$ cat src/rtl/bpred_pkg.sv
// ============================================================================
// Module  : bpred_pkg
// Purpose : Shared encodings and helpers for the branch predictor.
// Rev     : 1.0  initial release
// ============================================================================
`default_nettype none

package bpred_pkg;

  localparam logic [1:0] KIND_BR   = 2'd0;
  localparam logic [1:0] KIND_JAL  = 2'd1;
  localparam logic [1:0] KIND_JALR = 2'd2;
  localparam logic [1:0] KIND_RSVD = 2'd3;

  localparam logic [1:0] CTR_SNT = 2'b00;
  localparam logic [1:0] CTR_WNT = 2'b01;
  localparam logic [1:0] CTR_WT  = 2'b10;
  localparam logic [1:0] CTR_ST  = 2'b11;

  function automatic int clog2(input int value);
    int r;
    r = 0;
    while ((1 << r) < value) r = r + 1;
    return r;
  endfunction

endpackage

`default_nettype wire

$ cat src/rtl/bpred_ras.sv
// ============================================================================
// Module  : bpred_ras
// Purpose : Circular return-address stack; a push when full drops the oldest.
// Rev     : 1.0  initial release
// ============================================================================
`default_nettype none

module bpred_ras
  import bpred_pkg::*;
#(
  parameter int XLEN  = 32,
  parameter int DEPTH = 4
) (
  input  logic            clk,
  input  logic            rst_n,
  input  logic            push,
  input  logic            pop,
  input  logic [XLEN-1:0] push_data,
  output logic [XLEN-1:0] top,
  output logic            valid
);

  localparam int PTR_W = clog2(DEPTH);

  logic [XLEN-1:0]  r_mem [DEPTH];
  logic [PTR_W-1:0] r_ptr;
  logic [PTR_W:0]   r_count;

  logic             w_pop_ok;
  logic [PTR_W-1:0] w_ptr_base;
  logic [PTR_W:0]   w_count_base;
  logic [PTR_W-1:0] w_top_idx;

  // Pop is applied first so a simultaneous push replaces the top.
  always_comb begin
    w_pop_ok     = pop && (r_count != '0);
    w_ptr_base   = w_pop_ok ? (r_ptr - 1'b1) : r_ptr;
    w_count_base = w_pop_ok ? (r_count - 1'b1) : r_count;
    w_top_idx    = r_ptr - 1'b1;
  end

  always_ff @(posedge clk or negedge rst_n) begin
    if (!rst_n) begin
      r_ptr   <= '0;
      r_count <= '0;
      for (int i = 0; i < DEPTH; i++) r_mem[i] <= '0;
    end else if (push) begin
      r_mem[w_ptr_base] <= push_data;
      r_ptr             <= w_ptr_base + 1'b1;
      r_count           <= (w_count_base == (PTR_W+1)'(DEPTH)) ? w_count_base
                                                               : w_count_base + 1'b1;
    end else begin
      r_ptr   <= w_ptr_base;
      r_count <= w_count_base;
    end
  end

  assign top   = r_mem[w_top_idx];
  assign valid = (r_count != '0);

endmodule

`default_nettype wire

$ cat src/rtl/branch_predictor.sv
// ============================================================================
// Module  : branch_predictor
// Purpose : Direct-mapped BTB with 2-bit counters; optional RAS (BPRED_RAS_EN).
// Rev     : 1.0  initial release
// ============================================================================
`default_nettype none

module branch_predictor
  import bpred_pkg::*;
#(
  parameter int XLEN        = 32,
  parameter int BTB_ENTRIES = 16,
  parameter int RAS_DEPTH   = 4
) (
  input  logic            clk,
  input  logic            rst_n,
  input  logic [XLEN-1:0] pred_pc,
  output logic            pred_hit,
  output logic            pred_taken,
  output logic [XLEN-1:0] pred_target,
  input  logic            upd_valid,
  input  logic [XLEN-1:0] upd_pc,
  input  logic [1:0]      upd_kind,
  input  logic            upd_taken,
  input  logic [XLEN-1:0] upd_target,
  input  logic            upd_call,
  input  logic            upd_ret
);

  localparam int IDX_W = clog2(BTB_ENTRIES);
  localparam int TAG_W = XLEN - IDX_W - 2;

  logic [BTB_ENTRIES-1:0] r_valid;
  logic [TAG_W-1:0]       r_tag    [BTB_ENTRIES];
  logic [XLEN-1:0]        r_target [BTB_ENTRIES];
  logic [1:0]             r_kind   [BTB_ENTRIES];
  logic [1:0]             r_ctr    [BTB_ENTRIES];

  logic [IDX_W-1:0] w_pred_idx;
  logic [TAG_W-1:0] w_pred_tag;
  logic [1:0]       w_pred_kind;
  logic [XLEN-1:0]  w_pc_plus4;
  logic [IDX_W-1:0] w_upd_idx;
  logic [TAG_W-1:0] w_upd_tag;
  logic             w_upd_en;
  logic             w_upd_hit;
  logic [1:0]       w_ctr_cur;
  logic [1:0]       w_ctr_next;
  logic             w_ras_valid;
  logic [XLEN-1:0]  w_ras_top;
  logic             w_unused_pc;

  assign w_pred_idx  = pred_pc[IDX_W+1:2];
  assign w_pred_tag  = pred_pc[XLEN-1:IDX_W+2];
  assign w_pred_kind = r_kind[w_pred_idx];
  assign w_pc_plus4  = pred_pc + XLEN'(4);

  assign pred_hit   = r_valid[w_pred_idx] && (r_tag[w_pred_idx] == w_pred_tag);
  assign pred_taken = pred_hit && ((w_pred_kind != KIND_BR) || r_ctr[w_pred_idx][1]);

  always_comb begin
    pred_target = w_pc_plus4;
    if (pred_taken) begin
      if ((w_pred_kind == KIND_JALR) && w_ras_valid) pred_target = w_ras_top;
      else                                           pred_target = r_target[w_pred_idx];
    end
  end

  assign w_upd_idx = upd_pc[IDX_W+1:2];
  assign w_upd_tag = upd_pc[XLEN-1:IDX_W+2];
  assign w_upd_en  = upd_valid && (upd_kind != KIND_RSVD);
  assign w_upd_hit = r_valid[w_upd_idx] && (r_tag[w_upd_idx] == w_upd_tag);
  assign w_ctr_cur = r_ctr[w_upd_idx];

  always_comb begin
    w_ctr_next = w_ctr_cur;
    if (upd_taken && (w_ctr_cur != CTR_ST))        w_ctr_next = w_ctr_cur + 2'd1;
    else if (!upd_taken && (w_ctr_cur != CTR_SNT)) w_ctr_next = w_ctr_cur - 2'd1;
  end

  always_ff @(posedge clk or negedge rst_n) begin
    if (!rst_n) begin
      r_valid <= '0;
      for (int i = 0; i < BTB_ENTRIES; i++) begin
        r_tag[i]    <= '0;
        r_target[i] <= '0;
        r_kind[i]   <= KIND_BR;
        r_ctr[i]    <= CTR_WNT;
      end
    end else if (w_upd_en) begin
      if (w_upd_hit) begin
        if (upd_kind == KIND_BR) begin
          r_ctr[w_upd_idx] <= w_ctr_next;
          if (upd_taken) r_target[w_upd_idx] <= upd_target;
        end else begin
          r_target[w_upd_idx] <= upd_target;
          r_kind[w_upd_idx]   <= upd_kind;
        end
      end else if (upd_taken) begin
        // Not-taken misses never allocate, keeping cold branches out of the table.
        r_valid[w_upd_idx]  <= 1'b1;
        r_tag[w_upd_idx]    <= w_upd_tag;
        r_target[w_upd_idx] <= upd_target;
        r_kind[w_upd_idx]   <= upd_kind;
        r_ctr[w_upd_idx]    <= (upd_kind == KIND_BR) ? CTR_WT : CTR_ST;
      end
    end
  end

  assign w_unused_pc = &{1'b0, pred_pc[1:0], upd_pc[1:0]};

`ifdef BPRED_RAS_EN
  bpred_ras #(
    .XLEN  (XLEN),
    .DEPTH (RAS_DEPTH)
  ) u_ras (
    .clk       (clk),
    .rst_n     (rst_n),
    .push      (w_upd_en && upd_call),
    .pop       (w_upd_en && upd_ret),
    .push_data (upd_pc + XLEN'(4)),
    .top       (w_ras_top),
    .valid     (w_ras_valid)
  );
`else
  logic w_unused_ras;
  assign w_ras_valid  = 1'b0;
  assign w_ras_top    = '0;
  assign w_unused_ras = &{1'b0, upd_call, upd_ret, (RAS_DEPTH > 0)};
`endif

endmodule

`default_nettype wire
$ cat config.mk
export PLATFORM = ihp-sg13g2
export DESIGN_NAME = branch_predictor
export DESIGN_NICKNAME = d
export VERILOG_FILES = /design/src/rtl/bpred_pkg.sv /design/src/rtl/bpred_ras.sv /design/src/rtl/branch_predictor.sv
export SDC_FILE = /design/constraint.sdc
export NUM_CORES = 2
export LEC_CHECK = 0
export ABC_AREA = 0
export BUFFER_PORTS_ARGS = -buffer_cell sg13g2_buf_4
export CAP_MARGIN = 30
export CORE_MARGIN = 35
export CORE_UTILIZATION = 61
export DETAILED_ROUTE_END_ITERATION = 6
export HOLD_SLACK_MARGIN = 0.05
export MAX_ROUTING_LAYER = Metal4
export PLACE_DENSITY = 0.81
export SETUP_SLACK_MARGIN = 0.5
export SYNTH_ARGS = -nofsm -noshare
export SYNTH_HDL_FRONTEND = slang
export SYNTH_SLANG_ARGS = --single-unit
$ cat constraint.sdc
create_clock -name clk -period 2.9 [get_ports clk]
set_input_delay 0.29 -clock clk [delete_from_list [all_inputs] [get_ports clk]]
set_output_delay 0.29 -clock clk [all_outputs]
set_load 0.01 [all_outputs]
==> run_summary.xml <==
<?xml version="1.0" encoding="UTF-8"?>
<metrics>
  <group name="layout">
    <metric name="diodes" unit="">0</metric>
    <metric name="layout_common_cells" unit="">sg13g2_mux2_1, sg13g2_dfrbpq_1, sg13g2_buf_1, sg13g2_mux4_1, sg13g2_buf_16</metric>
    <metric name="mostFrequentLayoutCell" unit="">sg13g2_mux2_1</metric>
    <metric name="areaGrowthSynthToFinish" unit="%">16.6</metric>
    <metric name="layout-drive-gt1-share" unit="">0.178</metric>
    <metric name="fin_nets" unit="">4375</metric>
    <metric name="finalCoreUtilization" unit="">0.718</metric>
    <metric name="filler_instances" unit="">5440</metric>
  </group>
  <group name="timing">
    <metric name="drv_slew" unit="">0</metric>
    <metric name="rsz0062_at_grt" unit="">true</metric>
    <metric name="worst-slew-pin-transition" unit="ns">0.546</metric>
    <metric name="post-route-period-util" unit="">1.09</metric>
    <metric name="setup_violations" unit="">33</metric>
    <metric name="maxClockFrequency" unit="MHz">317</metric>
    <metric name="fin_crit" unit="ns">3.15</metric>
    <metric name="finalHoldViolCount" unit="">0</metric>
    <metric name="fanout_violations" unit="">1</metric>
    <metric name="final.setup.worst_slack" unit="ns">-0.250</metric>
    <metric name="tns" unit="ns">-7.11</metric>
    <metric name="worst_clock_skew" unit="ns">0.0237</metric>
    <metric name="slew_headroom" unit="">0.782</metric>
  </group>
  <group name="critical_path">
    <metric name="reg2reg_from" unit="">r_tag[146]</metric>
    <metric name="timing_worst_setup_path_type" unit="">in2out</metric>
    <metric name="startpoint_class_of_the_critical_path" unit="">input port</metric>
    <metric name="crit_arrival" unit="ns">2.86</metric>
    <metric name="worst_setup_path_end_kind" unit="">output port</metric>
    <metric name="critical_path.max_fanout" unit="">8</metric>
    <metric name="timing.critical_path.from" unit="">pred_pc[3]</metric>
    <metric name="cp_data_required_time" unit="ns">2.61</metric>
  </group>
  <group name="global_routing">
    <metric name="grt_usage" unit="">0.177</metric>
    <metric name="grt_start_max_net_pins" unit="">17</metric>
    <metric name="vias_in_the_first_global_route" unit="">36528</metric>
    <metric name="grt_first_pass_wirelength" unit="mm">327</metric>
    <metric name="final_global_route_overflow_total" unit="">0</metric>
    <metric name="antenna_found_initial" unit="">0</metric>
  </group>
  <group name="flow_run">
    <metric name="timing.max_cap.violations" unit="">0</metric>
  </group>
  <group name="synthesis">
    <metric name="post_synth_num_cell_types" unit="">38</metric>
    <metric name="synthFlopType" unit="">sg13g2_dfrbpq_1</metric>
    <metric name="ys_seq_area_frac" unit="">0.504</metric>
    <metric name="syn_nets" unit="">3606</metric>
    <metric name="ys_ff_latch" unit="">1008</metric>
    <metric name="ys.warnings.count" unit="">1</metric>
    <metric name="syn_avg_cell_area" unit="um^2">28.0</metric>
    <metric name="synthesis.area" unit="um^2">97900</metric>
    <metric name="synth_cells" unit="">3502</metric>
  </group>
  <group name="power">
    <metric name="worst_ir_drop_vdd" unit="uV">12300</metric>
    <metric name="static-leakage-power" unit="nW">4060</metric>
    <metric name="power_per_cell_area" unit="nW/um^2">364</metric>
    <metric name="power" unit="mW">41.6</metric>
  </group>
  <group name="route">
    <metric name="drt.antenna.violating_nets" unit="">0</metric>
    <metric name="dr_total_vias" unit="">35797</metric>
    <metric name="drtPass1Iterations" unit="">5</metric>
    <metric name="initialDrtViolationCount" unit="">3237</metric>
    <metric name="route.detailed.drc" unit="">0</metric>
    <metric name="detail_route.wl_per_cell" unit="um">54.4</metric>
    <metric name="routed_vias_inst" unit="">8.38</metric>
    <metric name="wirelength" unit="mm">232</metric>
  </group>
  <group name="worst_hold_path">
    <metric name="hold_path_class" unit="">in2reg</metric>
    <metric name="worst_hold_startpoint" unit="">upd_pc[22]</metric>
  </group>
  <group name="floorplan">
    <metric name="floorplan.die_area" unit="um^2">221000</metric>
    <metric name="die_h" unit="um">471</metric>
    <metric name="floorplan.initialDensity" unit="">0.616</metric>
    <metric name="core-area" unit="um^2">159000</metric>
    <metric name="die_width" unit="um">471</metric>
    <metric name="tapcell.inserted" unit="">0</metric>
    <metric name="floorplan.io_pins" unit="">138</metric>
    <metric name="std_cell_rows" unit="">105</metric>
  </group>
  <group name="placed_design">
    <metric name="placement.setup.worst_slack" unit="ns">-0.428</metric>
    <metric name="buffer_ports.inserted" unit="">133</metric>
    <metric name="post-dp-hpwl" unit="mm">159</metric>
    <metric name="gp_congestion" unit="">0.651</metric>
  </group>
  <group name="outcome">
    <metric name="violations" unit="">max-fanout violations, negative setup slack</metric>
    <metric name="run_status" unit="">finished, violations left</metric>
  </group>
  <group name="clocking">
    <metric name="clk_latency" unit="ns">0.42</metric>
    <metric name="clkSinkCount" unit="">1008</metric>
    <metric name="ctsRootBufferMaster" unit="">sg13g2_buf_16</metric>
    <metric name="tritoncts.num_buffers" unit="">175</metric>
    <metric name="cts-htree-levels" unit="">5</metric>
    <metric name="cts-root-to-sink-buffers" unit="">4</metric>
    <metric name="cts.clk_slew.worst_paths" unit="ns">0.02</metric>
    <metric name="cts_tree" unit="">built</metric>
  </group>
</metrics>
## power breakdown
part | switching [mW] | internal (mW)
clock | 4.49 | 8.88
combinational | 1.99 | 2.93
sequential | 1.24 | 22.0
## logic make-up (layout without fill, tap and decap cells)
family	after synthesis	in the layout	synth area share
compound gates	106	106	0.0108
xor+xnor	75	75	0.0111
buf+inv	441	1210	0.0781
flops	1008	1008	0.504
mux	1517	1517	0.361
simple gates	355	355	0.0341
## cell usage after synthesis (22+ instances only)
master,n,area (um^2)
sg13g2_dfrbpq_1,1008,49400
sg13g2_nand2b_1,53,481
sg13g2_buf_8,84,1980
sg13g2_o21ai_1,41,372
sg13g2_buf_16,73,3310
sg13g2_nand3_1,35,318
sg13g2_xnor2_1,53,769
sg13g2_xor2_1,22,319
sg13g2_nand2_1,65,472
sg13g2_inv_1,33,180
sg13g2_mux2_1,1124,20400
sg13g2_buf_1,172,1250
sg13g2_a21oi_1,35,318
sg13g2_nor2_2,27,294
sg13g2_buf_4,39,566
sg13g2_nor2_1,50,363
sg13g2_mux4_1,393,15000
sg13g2_buf_2,39,354
## final timing paths
check,slack (ns),end,depth (start not counted)
max,-0.25,pred_target[30],17
min,0.12,r_tag[16],2
max reg2reg,0.37,r_target[266],15
min reg2reg,0.31,r_valid[6],1
max in group asynchronous,1.64,r_tag[221],5
min in group asynchronous,0.27,r_target[205],2
## area by class of cell
cell class	count	area, um^2	share of cell area
Multi-Input combinational cell	2053	40900	0.359
Sequential cell	1008	49400	0.433
Timing Repair Buffer	999	15500	0.136
Inverter	34	192	0.00169
Clock buffer	177	8030	0.0703
## registers in the layout, indices dropped and copies added (netlist names)
| name | cells |
|---|---|
| r_ctr | 32 |
| r_kind | 32 |
| r_tag | 416 |
| r_target | 512 |
| r_valid | 16 |
## per-layer routing
metal,wire length [um],global-route usage,vias to the layer above
Metal5,0,-,-
Metal4,15900,0.0136,0
Metal3,97800,0.196,1713
Metal2,118000,0.316,18237
Metal1,-,-,15847
## repair_timing
action                                 4_1_cts  5_1_grt
hold buffers                                37        3
gates resized for setup                    157       84
pin swaps                                   39       30
setup endpoints to repair                 1013     1023
setup buffers                               26       27
endpoints found under the hold margin       62        3
## per-stage QoR
stage	cell area (um^2)	cells	hold slack, ns
floorplan	97900	3502	0.272
global placement	102000	3999	0.287
detailed placement	102000	4001	0.293
CTS	113000	4241	0.0510
global route	114000	4271	0.0518
finish	114000	4271	0.118
## critical path, cell delays in order
cell,delay [ns]
sg13g2_buf_4,0.09
sg13g2_buf_8,0.10
sg13g2_buf_1,0.29
sg13g2_mux4_1,0.26
sg13g2_mux2_1,0.21
sg13g2_xnor2_1,0.15
sg13g2_and3_1,0.19
sg13g2_o21ai_1,0.11
sg13g2_nor4_2,0.17
sg13g2_buf_2,0.12
sg13g2_nand4_1,0.10
sg13g2_buf_2,0.11
sg13g2_or2_2,0.20
sg13g2_buf_8,0.13
sg13g2_buf_16,0.09
sg13g2_mux2_1,0.17
sg13g2_buf_8,0.09
Power figures use the tool's default switching activity.
